### src/rtl/three_shuffler_ctrl_if.sv
// Flag/select bundle between the upstream 3-parallel FFT stage, three_shuffler_ctrl
// and the shuffler datapath. The controller connects through the slave modport.
interface three_shuffler_ctrl_if;
  logic        in_valid;
  logic        in_sof;
  logic        in_ready;
  logic [7:0]  sel_bus;
  logic        busy;
  logic        out_valid;
  logic        out_sof;
  logic        underrun;
  logic [15:0] frame_cnt;

  modport master (
    output in_valid, in_sof,
    input  in_ready, sel_bus, busy, out_valid, out_sof, underrun, frame_cnt
  );

  modport slave (
    input  in_valid, in_sof,
    output in_ready, sel_bus, busy, out_valid, out_sof, underrun, frame_cnt
  );
endinterface

### src/rtl/three_shuffler_ctrl.sv
// Sequencing controller for the 3-parallel shuffler: frame counter, select generation,
// valid/sof re-timing, underrun and drain. Define SHUF_FRAME_CNT_EN to enable frame_cnt.
module three_shuffler_ctrl #(
  parameter int FRAME_LEN = 90,
  parameter int LAT       = 91,
  parameter int SEL_DELAY = 0
) (
  input  logic                 clk,
  input  logic                 rst_n,
  three_shuffler_ctrl_if.slave bus
);
  localparam int              CW         = $clog2(FRAME_LEN);
  localparam int              SW         = (SEL_DELAY + 1) * 8;
  localparam logic [CW-1:0]   LAST       = CW'(FRAME_LEN - 1);
  localparam logic [CW-1:0]   HALF       = CW'(FRAME_LEN / 2);
  // The frame-end RUN cycle is the first drain cycle, so DRAIN itself lasts LAT-1 cycles.
  localparam logic [7:0]      DRAIN_LOAD = (LAT > 1) ? 8'(LAT - 2) : 8'd0;

  typedef enum logic [1:0] {IDLE, RUN, DRAIN} state_e;

  state_e          state_q, state_d;
  logic [CW-1:0]   c_q, c_d;
  logic [1:0]      p_q, p_d;
  logic [7:0]      drain_q, drain_d;
  logic [LAT-1:0]  vld_q, vld_d;
  logic [LAT-1:0]  sof_q, sof_d;
  logic [SW-1:0]   sel_pipe_q, sel_pipe_d;
  logic            in_ready_q, in_ready_d;
  logic            busy_q, busy_d;
  logic            underrun_q, underrun_d;

  logic            frame_end, start, cont, acc, h;
  logic [CW-1:0]   k;
  logic [1:0]      kp;
  logic [7:0]      pat;

  always_comb begin
    // NOTE: every always_comb output gets a default first so no path can infer a latch.
    state_d    = state_q;
    c_d        = c_q;
    p_d        = p_q;
    drain_d    = drain_q;
    pat        = '0;

    // In RUN, c_q is the index of the last accepted word; c_q==LAST means the frame is complete.
    frame_end  = (state_q == RUN) && (c_q == LAST);
    start      = bus.in_valid && bus.in_sof && ((state_q != RUN) || frame_end);
    cont       = (state_q == RUN) && !frame_end;
    acc        = start || cont;
    k          = start ? '0 : c_q + CW'(1);
    kp         = start ? 2'd0 : ((p_q == 2'd2) ? 2'd0 : p_q + 2'd1);
    h          = (k >= HALF);

    if (acc) begin
      pat = {k == LAST, (kp == 2'd2) | h, (kp == 2'd1) & ~h, (kp == 2'd0) & h,
             h, kp == 2'd2, kp == 2'd1, kp == 2'd0};
    end

    if (acc) begin
      state_d = RUN;
      c_d     = k;
      p_d     = kp;
    end else begin
      case (state_q)
        RUN: begin
          if (LAT > 1) begin
            state_d = DRAIN;
            drain_d = DRAIN_LOAD;
          end else begin
            state_d = IDLE;
          end
        end
        DRAIN: begin
          if (drain_q == 8'd0) state_d = IDLE;
          else                 drain_d = drain_q - 8'd1;
        end
        default: ;
      endcase
    end

    vld_d      = LAT'({vld_q, acc});
    sof_d      = LAT'({sof_q, start});
    sel_pipe_d = SW'({sel_pipe_q, pat});
    underrun_d = underrun_q | (cont & ~bus.in_valid);
    in_ready_d = (state_d != RUN) || (c_d == LAST);
    busy_d     = (state_d != IDLE) || (|vld_d);
  end

  always_ff @(posedge clk) begin
    // NOTE: sequential state uses non-blocking assignments only, so flop order never matters.
    if (!rst_n) begin
      state_q    <= IDLE;
      c_q        <= '0;
      p_q        <= 2'd0;
      drain_q    <= 8'd0;
      // NOTE: the flag delay lines are plain flop chains and are reset so an aborted frame
      // leaves no pending out_valid/out_sof behind.
      vld_q      <= '0;
      sof_q      <= '0;
      sel_pipe_q <= '0;
      in_ready_q <= 1'b1;
      busy_q     <= 1'b0;
      underrun_q <= 1'b0;
    end else begin
      state_q    <= state_d;
      c_q        <= c_d;
      p_q        <= p_d;
      drain_q    <= drain_d;
      vld_q      <= vld_d;
      sof_q      <= sof_d;
      sel_pipe_q <= sel_pipe_d;
      in_ready_q <= in_ready_d;
      busy_q     <= busy_d;
      underrun_q <= underrun_d;
    end
  end

`ifdef SHUF_FRAME_CNT_EN
  logic [LAT-1:0] last_q, last_d;
  logic [15:0]    frame_cnt_q, frame_cnt_d;

  always_comb begin
    last_d      = LAT'({last_q, pat[7]});
    frame_cnt_d = frame_cnt_q + 16'(vld_q[LAT-1] & last_q[LAT-1]);
  end

  always_ff @(posedge clk) begin
    if (!rst_n) begin
      last_q      <= '0;
      frame_cnt_q <= 16'd0;
    end else begin
      last_q      <= last_d;
      frame_cnt_q <= frame_cnt_d;
    end
  end

  assign bus.frame_cnt = frame_cnt_q;
`else
  assign bus.frame_cnt = 16'd0;
`endif

  assign bus.in_ready  = in_ready_q;
  assign bus.sel_bus   = sel_pipe_q[SW-1 -: 8];
  assign bus.busy      = busy_q;
  assign bus.out_valid = vld_q[LAT-1];
  assign bus.out_sof   = sof_q[LAT-1];
  assign bus.underrun  = underrun_q;
endmodule

### src/flat_wrapper.sv
// flat-port wrapper written by rule: the top's interface ports become plain ports
module three_shuffler_ctrl_flat 
#(
  parameter int FRAME_LEN = 90,
  parameter int LAT       = 91,
  parameter int SEL_DELAY = 0
)
  (clk, rst_n, bus_in_valid, bus_in_sof, bus_in_ready, bus_sel_bus, bus_busy, bus_out_valid, bus_out_sof, bus_underrun, bus_frame_cnt);
  three_shuffler_ctrl_if bus_i ();
  input  logic clk;
  input  logic rst_n;
  input wire logic [$bits(bus_i.in_valid)-1:0] bus_in_valid;
  input wire logic [$bits(bus_i.in_sof)-1:0] bus_in_sof;
  output wire logic [$bits(bus_i.in_ready)-1:0] bus_in_ready;
  output wire logic [$bits(bus_i.sel_bus)-1:0] bus_sel_bus;
  output wire logic [$bits(bus_i.busy)-1:0] bus_busy;
  output wire logic [$bits(bus_i.out_valid)-1:0] bus_out_valid;
  output wire logic [$bits(bus_i.out_sof)-1:0] bus_out_sof;
  output wire logic [$bits(bus_i.underrun)-1:0] bus_underrun;
  output wire logic [$bits(bus_i.frame_cnt)-1:0] bus_frame_cnt;
  assign bus_i.in_valid = bus_in_valid;
  assign bus_i.in_sof = bus_in_sof;
  assign bus_in_ready = bus_i.in_ready;
  assign bus_sel_bus = bus_i.sel_bus;
  assign bus_busy = bus_i.busy;
  assign bus_out_valid = bus_i.out_valid;
  assign bus_out_sof = bus_i.out_sof;
  assign bus_underrun = bus_i.underrun;
  assign bus_frame_cnt = bus_i.frame_cnt;
  three_shuffler_ctrl #(.FRAME_LEN(FRAME_LEN), .LAT(LAT), .SEL_DELAY(SEL_DELAY)) u_core (.clk(clk), .rst_n(rst_n), .bus(bus_i));
endmodule
### config.mk
export PLATFORM = asap7
export DESIGN_NAME = three_shuffler_ctrl_flat
export DESIGN_NICKNAME = d
export VERILOG_FILES = /design/src/rtl/three_shuffler_ctrl_if.sv /design/src/rtl/three_shuffler_ctrl.sv /design/src/flat_wrapper.sv
export SDC_FILE = /design/constraint.sdc
export NUM_CORES = 1
export LEC_CHECK = 0
export BUFFER_PORTS_ARGS = -buffer_cell BUFx2_ASAP7_75t_R
export CORE_AREA = 1.5 1.5 18.2 18.4
export CORNER = BC
export CTS_CLUSTER_SIZE = 20
export DETAILED_ROUTE_END_ITERATION = 16
export DIE_AREA = 0 0 19.7 19.9
export RECOVER_POWER = 100
export SKIP_CTS_REPAIR_TIMING = 1
export SYNTH_ARGS = -nofsm -noshare
export SYNTH_HDL_FRONTEND = slang
export SYNTH_SLANG_ARGS = --single-unit
export TNS_END_PERCENT = 30
### constraint.sdc
# times in ps, capacitances in fF
create_clock -name clk -period 220 [get_ports clk]
set_input_delay 11 -clock clk [delete_from_list [all_inputs] [get_ports clk]]
set_output_delay 11 -clock clk [all_outputs]
set_load 1 [all_outputs]
== After elaboration in Yosys (flattened, before gate mapping) ==
Cells that the tools add are included.
Word-level totals
  bits in registers: 212
  word-level logic and storage cells: 58
  input bits: 4
  output and inout port bits: 29
Cells by class
  multiplexer cells: 9
  magnitude comparators: 1
  eq/ne operators: 11
  reduce and logical (&&, ||, !) cells: 16
  $add $sub $neg: 3
  bitwise operators: 8
Operators with widths (number)
  91-bit OR reduction: 1
  7-bit == test (second input constant): 3
  8-bit one-hot mux with 2 select lines: 1
  7-bit 2-to-1 mux: 2
  8-bit logical NOT: 1
  2-bit 2-to-1 mux: 4
  8-bit 2-to-1 mux: 1
  8-bit by 1-bit subtractor with 8-bit output (second input constant): 1
  7-bit by 1-bit adder with 7-bit output (second input constant): 1
  7-bit by 6-bit >= comparator with 1-bit output (second input constant): 1
  2-bit == test (second input constant): 3
  2-bit by 1-bit == test with 1-bit output (second input constant): 2
  1-bit logical AND: 4
  1-bit logical OR: 4
  2-bit by 1-bit inequality test with 1-bit output (second input constant): 2
  2-bit one-hot mux with 2 select lines: 1
  2-bit nonzero test: 2
  1-bit bitwise AND: 3
  1-bit inverter: 3
  3-bit AND reduction: 1
  2-bit by 1-bit adder with 2-bit output (second input constant): 1
  2-bit logical NOT: 1
  2-bit inequality test (second input constant): 1
  1-bit OR: 2
  2 further kinds: 2

== Logic depth before layout (Yosys ltp) ==
Gate-level depths: netlist of the first run.
  word-level depth: 8
  gate-level depth with buffers: 8
  depth with buffers taken out: 6

== Worst setup path before layout of the first run ==
Ideal clock, no wire load.
  path kind: register to register
  from: reg u_core.c_q[2]
  to: reg u_core.in_ready_q, in the netlist u_core.bus.in_ready
  library setup time: 15.2 ps
  path slack: 14.6 ps
  path buffers: 1
  period minus slack after synthesis: 205.4 ps
  data required time: 204.8 ps
  cell stages (with the launch flop): 8
  arrival: 190.2 ps
  cells stage by stage: DFFHQNx1 > INVx1 > OR5x1 > OA21x2 > BUFx4f > OR2x2 > NAND2x1 > AO31x2
On the way
  cells in the longest elaborated chain, start to end: 8
  elaborated cells between the ends (all ways): 14
  those cells by class: add/sub: 1; eq/ne: 3; mux: 3; reduce/logical: 7
Ends and longest elaborated chain
  start: declaration: line three_shuffler_ctrl.sv:22  | logic [CW-1:0] c_q, c_d;
  start signal: assignment: line three_shuffler_ctrl.sv:93  | c_q <= '0;
  start signal: assignment: line three_shuffler_ctrl.sv:106  | c_q <= c_d;
  parallel branches: the longest is 7 deep, another holds 7-bit by 1-bit adder with 7-bit output
  1-bit logical OR (*): line three_shuffler_ctrl.sv:85  | in_ready_d = (state_d != RUN) || (c_d == LAST);
  end signal: assignment: line three_shuffler_ctrl.sv:112  | in_ready_q <= in_ready_d;
  end: declaration: line three_shuffler_ctrl.sv:28  | logic in_ready_q, in_ready_d;
Every way passes the cells marked *.
A chain may end at the register's enable or synchronous reset.

== Worst setup path after layout of the first run ==
  from: reg u_core.c_q[0]
  to: reg u_core.sel_pipe_q[6], in the netlist u_core.bus.sel_bus[6]
On the way
  cells in the longest elaborated chain, start to end: 7
  elaborated cells between the ends (all ways): 14
  those cells by class: add/sub: 1; order compare: 1; eq/ne: 2; mux: 2; bitwise: 1; reduce/logical: 7
Ends and longest elaborated chain
  parallel branches: the longest is 7 deep, another holds 7-bit by 1-bit adder with 7-bit output
  end signal: assignment: line three_shuffler_ctrl.sv:111  | sel_pipe_q <= sel_pipe_d;
  end: declaration: line three_shuffler_ctrl.sv:27  | logic [SW-1:0] sel_pipe_q, sel_pipe_d;
Several ways; the timed one is not identified.

==> flow_summary.yaml, run 1 <==
outcome:
  status: "finished clean"
worst_setup_path:
  r2r_end: "u_core.bus.sel_bus[6]$_SDFF_PN0_"
  cp-start-kind: "flop"
  r2r_slack_ps: 12
  critPathKind: "flop to flop"
  end_kind: "flop"
  reg2regPathDepth: 6
  crit_fanout: 9
  critPathArrivalTime_ps: 272
  required_ps: 285
  rr_startpoint: "u_core.c_q[0]$_SDFF_PN0_"
detailed_routing:
  final_antenna_net_count: 0
  routed-wl-m4_um: 71
  vias: 4616
  remaining_drc_errors: 0
  dr.pass1.iters: 3
  m2_length_um: 548
  wire_per_inst_um: 1.58
  avgViaCountPerCell: 5.90
  wl_um: 1240
  first_iter_violations: 110
  m3_wirelength_um: 568
floorplanning:
  start_util: 0.345
  dieArea_um2: 392
  row_count: 62
  fp.dieW_um: 19.7
  core-area_um2: 279
  die_y_um: 19.9
  num_io_pins: 33
pwr:
  ir_worst_vdd_mv: 11.3
  total_power_uw: 2730
  power_density_mw_per_mm2: 25700
  p_leak_uw: 0.0593
timing:
  report.final.slew_viol_count: 0
  fin_skew_ps: 4.67
  fmax_ghz: 4.82
  rsz0062_at_grt: "no"
  finalSetupTns_ps: 0
  fin_crit_ps: 208
  period_share: 0.943
  setup_viol: 0
  slew-limit-headroom: 0.587
  hold_violations: 0
  worst_pin_slew_ps: 132
clock_tree:
  tritoncts: "built"
  cts_buffer_depth: 3
  htreeDepth: 1
  clk_pin_slew_ps: 12
  cts_root_buf: "BUFx4"
  clk-insertion-delay-late_ps: 70
  cts-buffers-inserted: 24
  cts.sinks: 212
grt:
  grt_overflow: 0
  grt_usage: 0.0385
  grt_pass1_vias: 4652
  grt_pass1_wl_um: 2090
  grt_max_degree: 34
cells_and_area:
  syn_to_final_growth_pct: 10.7
  fillCellCount: 1206
  multi_input_area_um2: 29.6
  register_area_um2: 61.8
  antenna_cells: 0
  final_nets: 648
  drive_gt1_frac: 0.193
synthesis:
  synth_cells: 599
  synthFlopType: "DFFHQNx1"
  post-synth-top-area-cell: "DFFHQNx1"
  synth_seq_cells: 212
  async_reset_ff_frac: 0
  avgSynthCellArea_um2: 0.161
  synth.most_common_cell: "DFFHQNx1"
  syn_area_um2: 96.3
  seq_area_frac_synth: 0.642
  synth_cell_type_count: 31
  synth.area.top_cells: "DFFHQNx1, NOR2x1, BUFx2, AND4x1, AND5x1"
  synth_common_cells: "DFFHQNx1, NOR2x1, BUFx2"
  synth_warnings: 1
  netlist.area_leader.share: 0.642
worst_hold_path:
  min_to: "u_core.bus.underrun$_SDFF_PN0_"
  hp-start: "bus_in_valid"
  min_path_cells: 7
  hold_class: "primary input to flop"
run:
  maxCapViolCount: 0
placement:
  gp_congestion: 0.537
  io_buffers: 16
  place_hpwl_um: 800
-- power by group --
group / internal [µW] / switching [µW] / total (µW)
clock network: 647 / 490 / 1140
registers: 1470 / 8.49 / 1480
logic: 41.8 / 76.8 / 119
total: 2160 / 575 / 2730
-- critical path, stage by stage (launching register included) --
cell and delay [ps]:
DFFHQNx1 56, OR4x1 43, OR3x1 32, XNOR2x1 23, NOR2x2 12, NOR3x2 14
OR2x2 20
-- layout by cell type, fill, tap and decap left out, drive strengths merged --
master,synthesis,layout
DFFHQN,212,212
NOR2,187,187
BUF,43,87
INV,32,33
AND4,19,19
TIELO,1,16
AND5,15,15
OA21,13,13
AO21,12,12
AND2,10,10
AND3,9,9
OR3,9,9
OA211,7,7
NAND2,6,6
OAI21,5,5
OR2,4,4
AOI21,4,4
NOR3,3,3
OR4,2,2
OR5,1,1
OA222,1,1
XNOR2,1,1
OA31,1,1
AO32,1,1
AO31,1,1
-- state kept, by name, summed over array words and instances, names as in the netlist --
| signal | count |
|---|---|
| u_core.p_q | 2 |
| u_core.bus.busy | 1 |
| u_core.bus.in_ready | 1 |
| u_core.bus.sel_bus | 8 |
| u_core.state_q | 2 |
| u_core.bus.underrun | 1 |
| u_core.sof_q | 91 |
| u_core.vld_q | 91 |
| u_core.drain_q | 8 |
| u_core.c_q | 7 |
-- metrics by stage --
| stage | instance area [µm²] | cells | hold WS (ps) | util | setup slack (ps) |
|---|---|---|---|---|---|
| 2_1_floorplan | 96.9 | 614 | 14.3 | - | 14.6 |
| 3_3_place_gp | 100 | 730 | 33.2 | 0.359 | 17.4 |
| 3_5_place_dp | 100 | 730 | 33.1 | 0.359 | 15.6 |
| 4_1_cts | 106 | 771 | -39.9 | 0.380 | 17.5 |
| 5_1_grt | 107 | 783 | 5.04 | 0.381 | 6.27 |
| 6_report | 107 | 783 | 7.44 | 0.381 | 12.4 |
-- logic make-up (layout without fill, tap and decap cells) --
group / count (synthesis) / after routing / share of synthesized area
xor gates and xnor gates: 1 / 1 / 0.00182
and+or+nand+nor: 265 / 265 / 0.254
DFF: 212 / 212 / 0.642
buffers and inverters: 75 / 120 / 0.0498
other: 1 / 16 / 0.000454
AOI/OAI and AO/OA: 45 / 45 / 0.0518
-- layout make-up --
| cell class | instances | area share |
|---|---|---|
| well taps | 124 | 0.0339 |
| flip-flops and latches | 212 | 0.580 |
| tie cells | 16 | 0.00657 |
| inverters | 32 | 0.0131 |
| clock buffers | 40 | 0.0543 |
| repair buffers | 47 | 0.0333 |
| clock inverters | 1 | 0.000958 |
| multi-input cells | 311 | 0.278 |
-- layer usage --
| layer | vias up | global-route usage | part of all wire |
|---|---|---|---|
| M5 | 0 | 0.00968 | 0.044 |
| M2 | 2449 | 0.0899 | 0.44 |
| M4 | 57 | 0.0121 | 0.057 |
| M7 | - | 0 | 0 |
| M3 | 134 | 0.0756 | 0.46 |
| M1 | 1976 | - | - |
| M6 | 0 | 0 | 0 |
-- worst max path at each step --
stage / startpoint / end
global route: u_core.c_q[0]$_SDFF_PN0_ / u_core.bus.sel_bus[6]$_SDFF_PN0_
global placement: u_core.c_q[5]$_SDFF_PN0_ / u_core.bus.in_ready$_SDFF_PN1_
floorplan: u_core.c_q[2]$_SDFF_PN0_ / u_core.bus.in_ready$_SDFF_PN1_
CTS: u_core.c_q[0]$_SDFF_PN0_ / u_core.bus.sel_bus[6]$_SDFF_PN0_
detailed placement: u_core.c_q[0]$_SDFF_PN0_ / u_core.bus.sel_bus[6]$_SDFF_PN0_
finish: u_core.c_q[0]$_SDFF_PN0_ / u_core.bus.sel_bus[6]$_SDFF_PN0_
Note: power is estimated with default switching activity, not from simulation.
==> run 2, diff against run 1 <==
CORE_AREA = 1.5 1.5 21.5 15.7   (was 1.5 1.5 18.2 18.4)
DIE_AREA = 0 0 23 17.2   (was 0 0 19.7 19.9)
==> flow_summary.yaml, run 2 (synthesized netlist as in run 1, its figures left out) <==
outcome:
  status: "finished clean"
timing:
  setup_viol: 0
  fin_crit_ps: 210
  setup_ws_ps: 9.57
  worst_pin_slew_ps: 246
  hold_violations: 0
  report.final.slew_viol_count: 0
  period_share: 0.956
  fmax_ghz: 4.75
  fin_skew_ps: 4.76
  rsz0062_at_grt: "no"
  slew-limit-headroom: 0.231
  finalSetupTns_ps: 0
cells_and_area:
  syn_to_final_growth_pct: 9.68
  final_nets: 646
  drive_gt1_frac: 0.189
  antenna_cells: 0
  reg_top3: "u_core.sof_q x91, u_core.vld_q x91"
  fin_util: 0.376
  final_common_cell: "DFFHQNx1"
  mostFrequentLayoutCells: "DFFHQNx1, NOR2x1, BUFx2, INVx1, BUFx8"
worst_setup_path:
  worstSetupEndpoint: "u_core.bus.sel_bus[6]$_SDFF_PN0_"
  critPathKind: "flop to flop"
  max_stage_delay_ps: 43
  critPathArrivalTime_ps: 273
  reg2regPathDepth: 7
  critical-path-slowest-cell: "DFFHQNx1"
  r2r_end: "u_core.bus.sel_bus[6]$_SDFF_PN0_"
  cp_cell_sequence: "BUFx2, OR4x1, OR3x1, XNOR2x1, NOR2x2, NOR3x2, OR2x2"
  cp-startpoint: "u_core.c_q[2]$_SDFF_PN0_"
  rr_startpoint: "u_core.c_q[2]$_SDFF_PN0_"
  end_kind: "flop"
  cp-start-kind: "flop"
  required_ps: 283
  r2r_slack_ps: 10
  crit_fanout: 5
detailed_routing:
  wl_um: 1240
  avgViaCountPerCell: 6.07
  first_iter_violations: 104
  wire_per_inst_um: 1.63
  dr.pass1.iters: 3
  remaining_drc_errors: 0
  vias: 4614
  final_antenna_net_count: 0
grt:
  grt_pass1_vias: 4501
  grt_pass1_wl_um: 2070
  grt_overflow: 0
  grt_usage: 0.0378
  grt_max_degree: 56
placement:
  place_hpwl_um: 815
  gp_congestion: 0.523
  io_buffers: 16
  post-place-ws_ps: 14.9
pwr:
  p_switching_uw: 563
  power_frac_clock: 0.402
  ir_worst_vdd_mv: 6.62
  p_sw_frac: 0.211
  power_density_mw_per_mm2: 25300
  p_int_uw: 2100
  p_leak_uw: 0.0590
  pwr-share-seq: 0.554
  comb_power_share: 0.045
floorplanning:
  row_count: 52
  dieArea_um2: 396
  start_util: 0.343
  num_io_pins: 33
  die_y_um: 17.2
  core-area_um2: 281
  fp.dieW_um: 23
clock_tree:
  tritoncts: "built"
  cts_root_buf: "BUFx4"
  clk_pin_slew_ps: 13
  cts_buffer_depth: 3
  htreeDepth: 1
  clk-insertion-delay-late_ps: 69
  cts-buffers-inserted: 22
  cts.sinks: 212
worst_hold_path:
  hold_class: "primary input to flop"
run:
  maxCapViolCount: 0
-- run 2: changes by cell type in the layout (fill, tap and decap cells not counted), sizes merged --
cell	before	now
BUF	87	85
INV	33	32
-- run 2: worst min-delay path by stage --
stage / start / end / cells after the start / slack, ps
5_1_grt: rst_n / u_core.bus.sel_bus[0]$_SDFF_PN0_ / 5 / 1
2_1_floorplan: rst_n / u_core.bus.sel_bus[2]$_SDFF_PN0_ / 1 / 14
4_1_cts: bus_in_valid / u_core.bus.underrun$_SDFF_PN0_ / 3 / -41
3_3_place_gp: u_core.sof_q[70]$_SDFF_PN0_ / u_core.sof_q[71]$_SDFF_PN0_ / 1 / 33
3_5_place_dp: u_core.sof_q[16]$_SDFF_PN0_ / u_core.sof_q[17]$_SDFF_PN0_ / 1 / 33
6_report: rst_n / u_core.bus.sel_bus[0]$_SDFF_PN0_ / 5 / 5
-- run 2: power by group through the flow --
stage                     Clock, µW  Sequential [µW]  Combinational (µW)
after detailed placement          0             1520                 121
final                          1070             1480                 119
after floorplan                   0             1520                 108
after global placement            0             1520                 120
after CTS                      1090             1480                 121
after global routing           1140             1480                 126
-- run 2: through the flow --
stage	cell area, µm²	total power (µW)	hold WS [ps]	instances
floorplan	96.9	1630	14.3	614
global placement	100	1640	32.8	712
detailed placement	100	1650	33.0	712
CTS	106	2690	-40.8	750
global route	106	2740	1.36	760
finish	106	2670	4.98	760
-- run 2: area by class of cell --
cell class              instances  area (µm²)
fillers                      1218         175
flip-flops and latches        212        61.8
multi-input cells             311        29.6
clock buffers                  38        5.41
repair buffers                 47        3.63
well taps                     104        3.03
inverters                      32        1.40
tie cells                      16       0.700
-- run 2: critical path: cells and delay by family (launching register included) --
family / cells / cell delay, ps
AND/OR/NAND/NOR: 5 / 115
buffers and inverters: 1 / 22
flip-flops: 1 / 43
XOR/XNOR: 1 / 23
-- run 2: metal layers --
metal / global-route usage / wire length [µm] / up-vias
M1: - / - / 1971
M2: 0.0958 / 583 / 2450
M3: 0.0675 / 539 / 140
M4: 0.0128 / 72 / 53
M5: 0.00927 / 44 / 0
M6: 0 / 0 / 0
M7: 0 / 0 / -
==> run 3, diff against run 2 <==
CORE_AREA = 2 2 18.7 18.9   (was 1.5 1.5 21.5 15.7)
DIE_AREA = 0 0 20.7 20.9   (was 0 0 23 17.2)
==> flow_summary.yaml, run 3 (synthesized netlist as in run 1, its figures left out) <==
clock_tree:
  clk-insertion-delay-late_ps: 72
  cts.sinks: 212
  htreeDepth: 1
  cts-buffers-inserted: 25
  tritoncts: "built"
  cts_root_buf: "BUFx4"
  cts_buffer_depth: 3
  clk_pin_slew_ps: 12
worst_setup_path:
  critPathArrivalTime_ps: 266
  required_ps: 287
  end_kind: "flop"
  cp-start-kind: "flop"
  critPathKind: "flop to flop"
  crit_fanout: 9
pwr:
  p_sw_frac: 0.211
  ir_worst_vdd_mv: 11.5
  p_int_uw: 2250
  p_leak_uw: 0.0600
  power_density_mw_per_mm2: 26600
  power_frac_clock: 0.441
  p_switching_uw: 601
  comb_power_share: 0.041
  pwr-share-seq: 0.518
timing:
  setup_viol: 0
  fmax_ghz: 5.02
  hold_slack_ps: 1.69
  period_share: 0.905
  slew-limit-headroom: 0.163
  fin_skew_ps: 5.28
  rsz0062_at_grt: "no"
  finalSetupTns_ps: 0
  hold_violations: 0
  worst_pin_slew_ps: 268
  fin_crit_ps: 199
  report.final.slew_viol_count: 0
grt:
  grt_pass1_wl_um: 2100
  grt_overflow: 0
  grt_pass1_vias: 4583
  grt_max_degree: 63
  grt_usage: 0.0350
placement:
  io_buffers: 16
  gp_congestion: 0.525
  place_hpwl_um: 818
detailed_routing:
  remaining_drc_errors: 0
  wire_per_inst_um: 1.60
  routed-wl-m4_um: 71
  m2_length_um: 542
  final_antenna_net_count: 0
  first_iter_violations: 109
  wl_um: 1260
  dr.pass1.iters: 3
  m3_wirelength_um: 594
  vias: 4646
  avgViaCountPerCell: 5.93
worst_hold_path:
  hold_class: "primary input to flop"
cells_and_area:
  mostFrequentLayoutCells: "DFFHQNx1, NOR2x1, BUFx2, INVx1, BUFx8"
  final_nets: 646
  reg_top3: "u_core.sof_q x91, u_core.vld_q x91"
  drive_gt1_frac: 0.191
  syn_to_final_growth_pct: 11.4
  antenna_cells: 0
  final_common_cell: "DFFHQNx1"
floorplanning:
  num_io_pins: 33
  start_util: 0.346
  dieArea_um2: 433
  die_y_um: 20.9
  core-area_um2: 278
  row_count: 62
  fp.dieW_um: 20.7
outcome:
  status: "finished clean"
run:
  maxCapViolCount: 0
==> run 3: worst paths after layout <==
kind	slack (ps)	start	cells after the start	end
max	21	u_core.c_q[5]$_SDFF_PN0_	7	u_core.c_q[4]$_SDFF_PN0_
min	2	rst_n	5	u_core.bus.sel_bus[0]$_SDFF_PN0_
max reg2reg	21	u_core.c_q[5]$_SDFF_PN0_	7	u_core.c_q[4]$_SDFF_PN0_
min reg2reg	30	u_core.sof_q[51]$_SDFF_PN0_	1	u_core.sof_q[52]$_SDFF_PN0_
==> run 3: worst max-delay path: stages, from the launching register on <==
cell and delay, ps:
DFFHQNx1 39, INVx1 11, OR5x1 38, OA21x2 26, BUFx2 25, AND2x2 20, OA31x2 18, AND2x2 15
==> run 3: area by class of cell <==
cell class	count	area, µm²
clock inverter	2	0.437
fill	1200	171
tie	16	0.700
tap	124	3.62
inverter	32	1.40
multi-input combinational	311	29.5
clock buffer	42	6.47
timing repair buffer	44	3.34
sequential	212	61.8
==> run 3: metrics by stage <==
stage	instance area [µm²]	total power, µW	util	setup slack [ps]	cells
CTS	108	2880	0.387	23.5	773
floorplan	96.9	1630	-	14.6	614
finish	107	2850	0.385	21.0	783
detailed placement	101	1650	0.362	18.4	729
global route	107	2920	0.385	17.6	783
global placement	101	1650	0.362	22.1	729
==> run 3: power by group through the flow <==
| stage | clock (µW) | combinational (µW) | sequential (µW) |
|---|---|---|---|
| after floorplan | 0 | 108 | 1520 |
| after global placement | 0 | 122 | 1520 |
| after detailed placement | 0 | 124 | 1520 |
| after CTS | 1280 | 124 | 1480 |
| after global routing | 1320 | 124 | 1480 |
| final | 1260 | 118 | 1480 |
==> run 3: per-layer routing <==
metal  global-route usage  part of all wire
M2                 0.0800              0.43
M3                 0.0692              0.47
M4                0.00946             0.057
M5                 0.0116             0.037
M6                      0                 0
M7                      0                 0
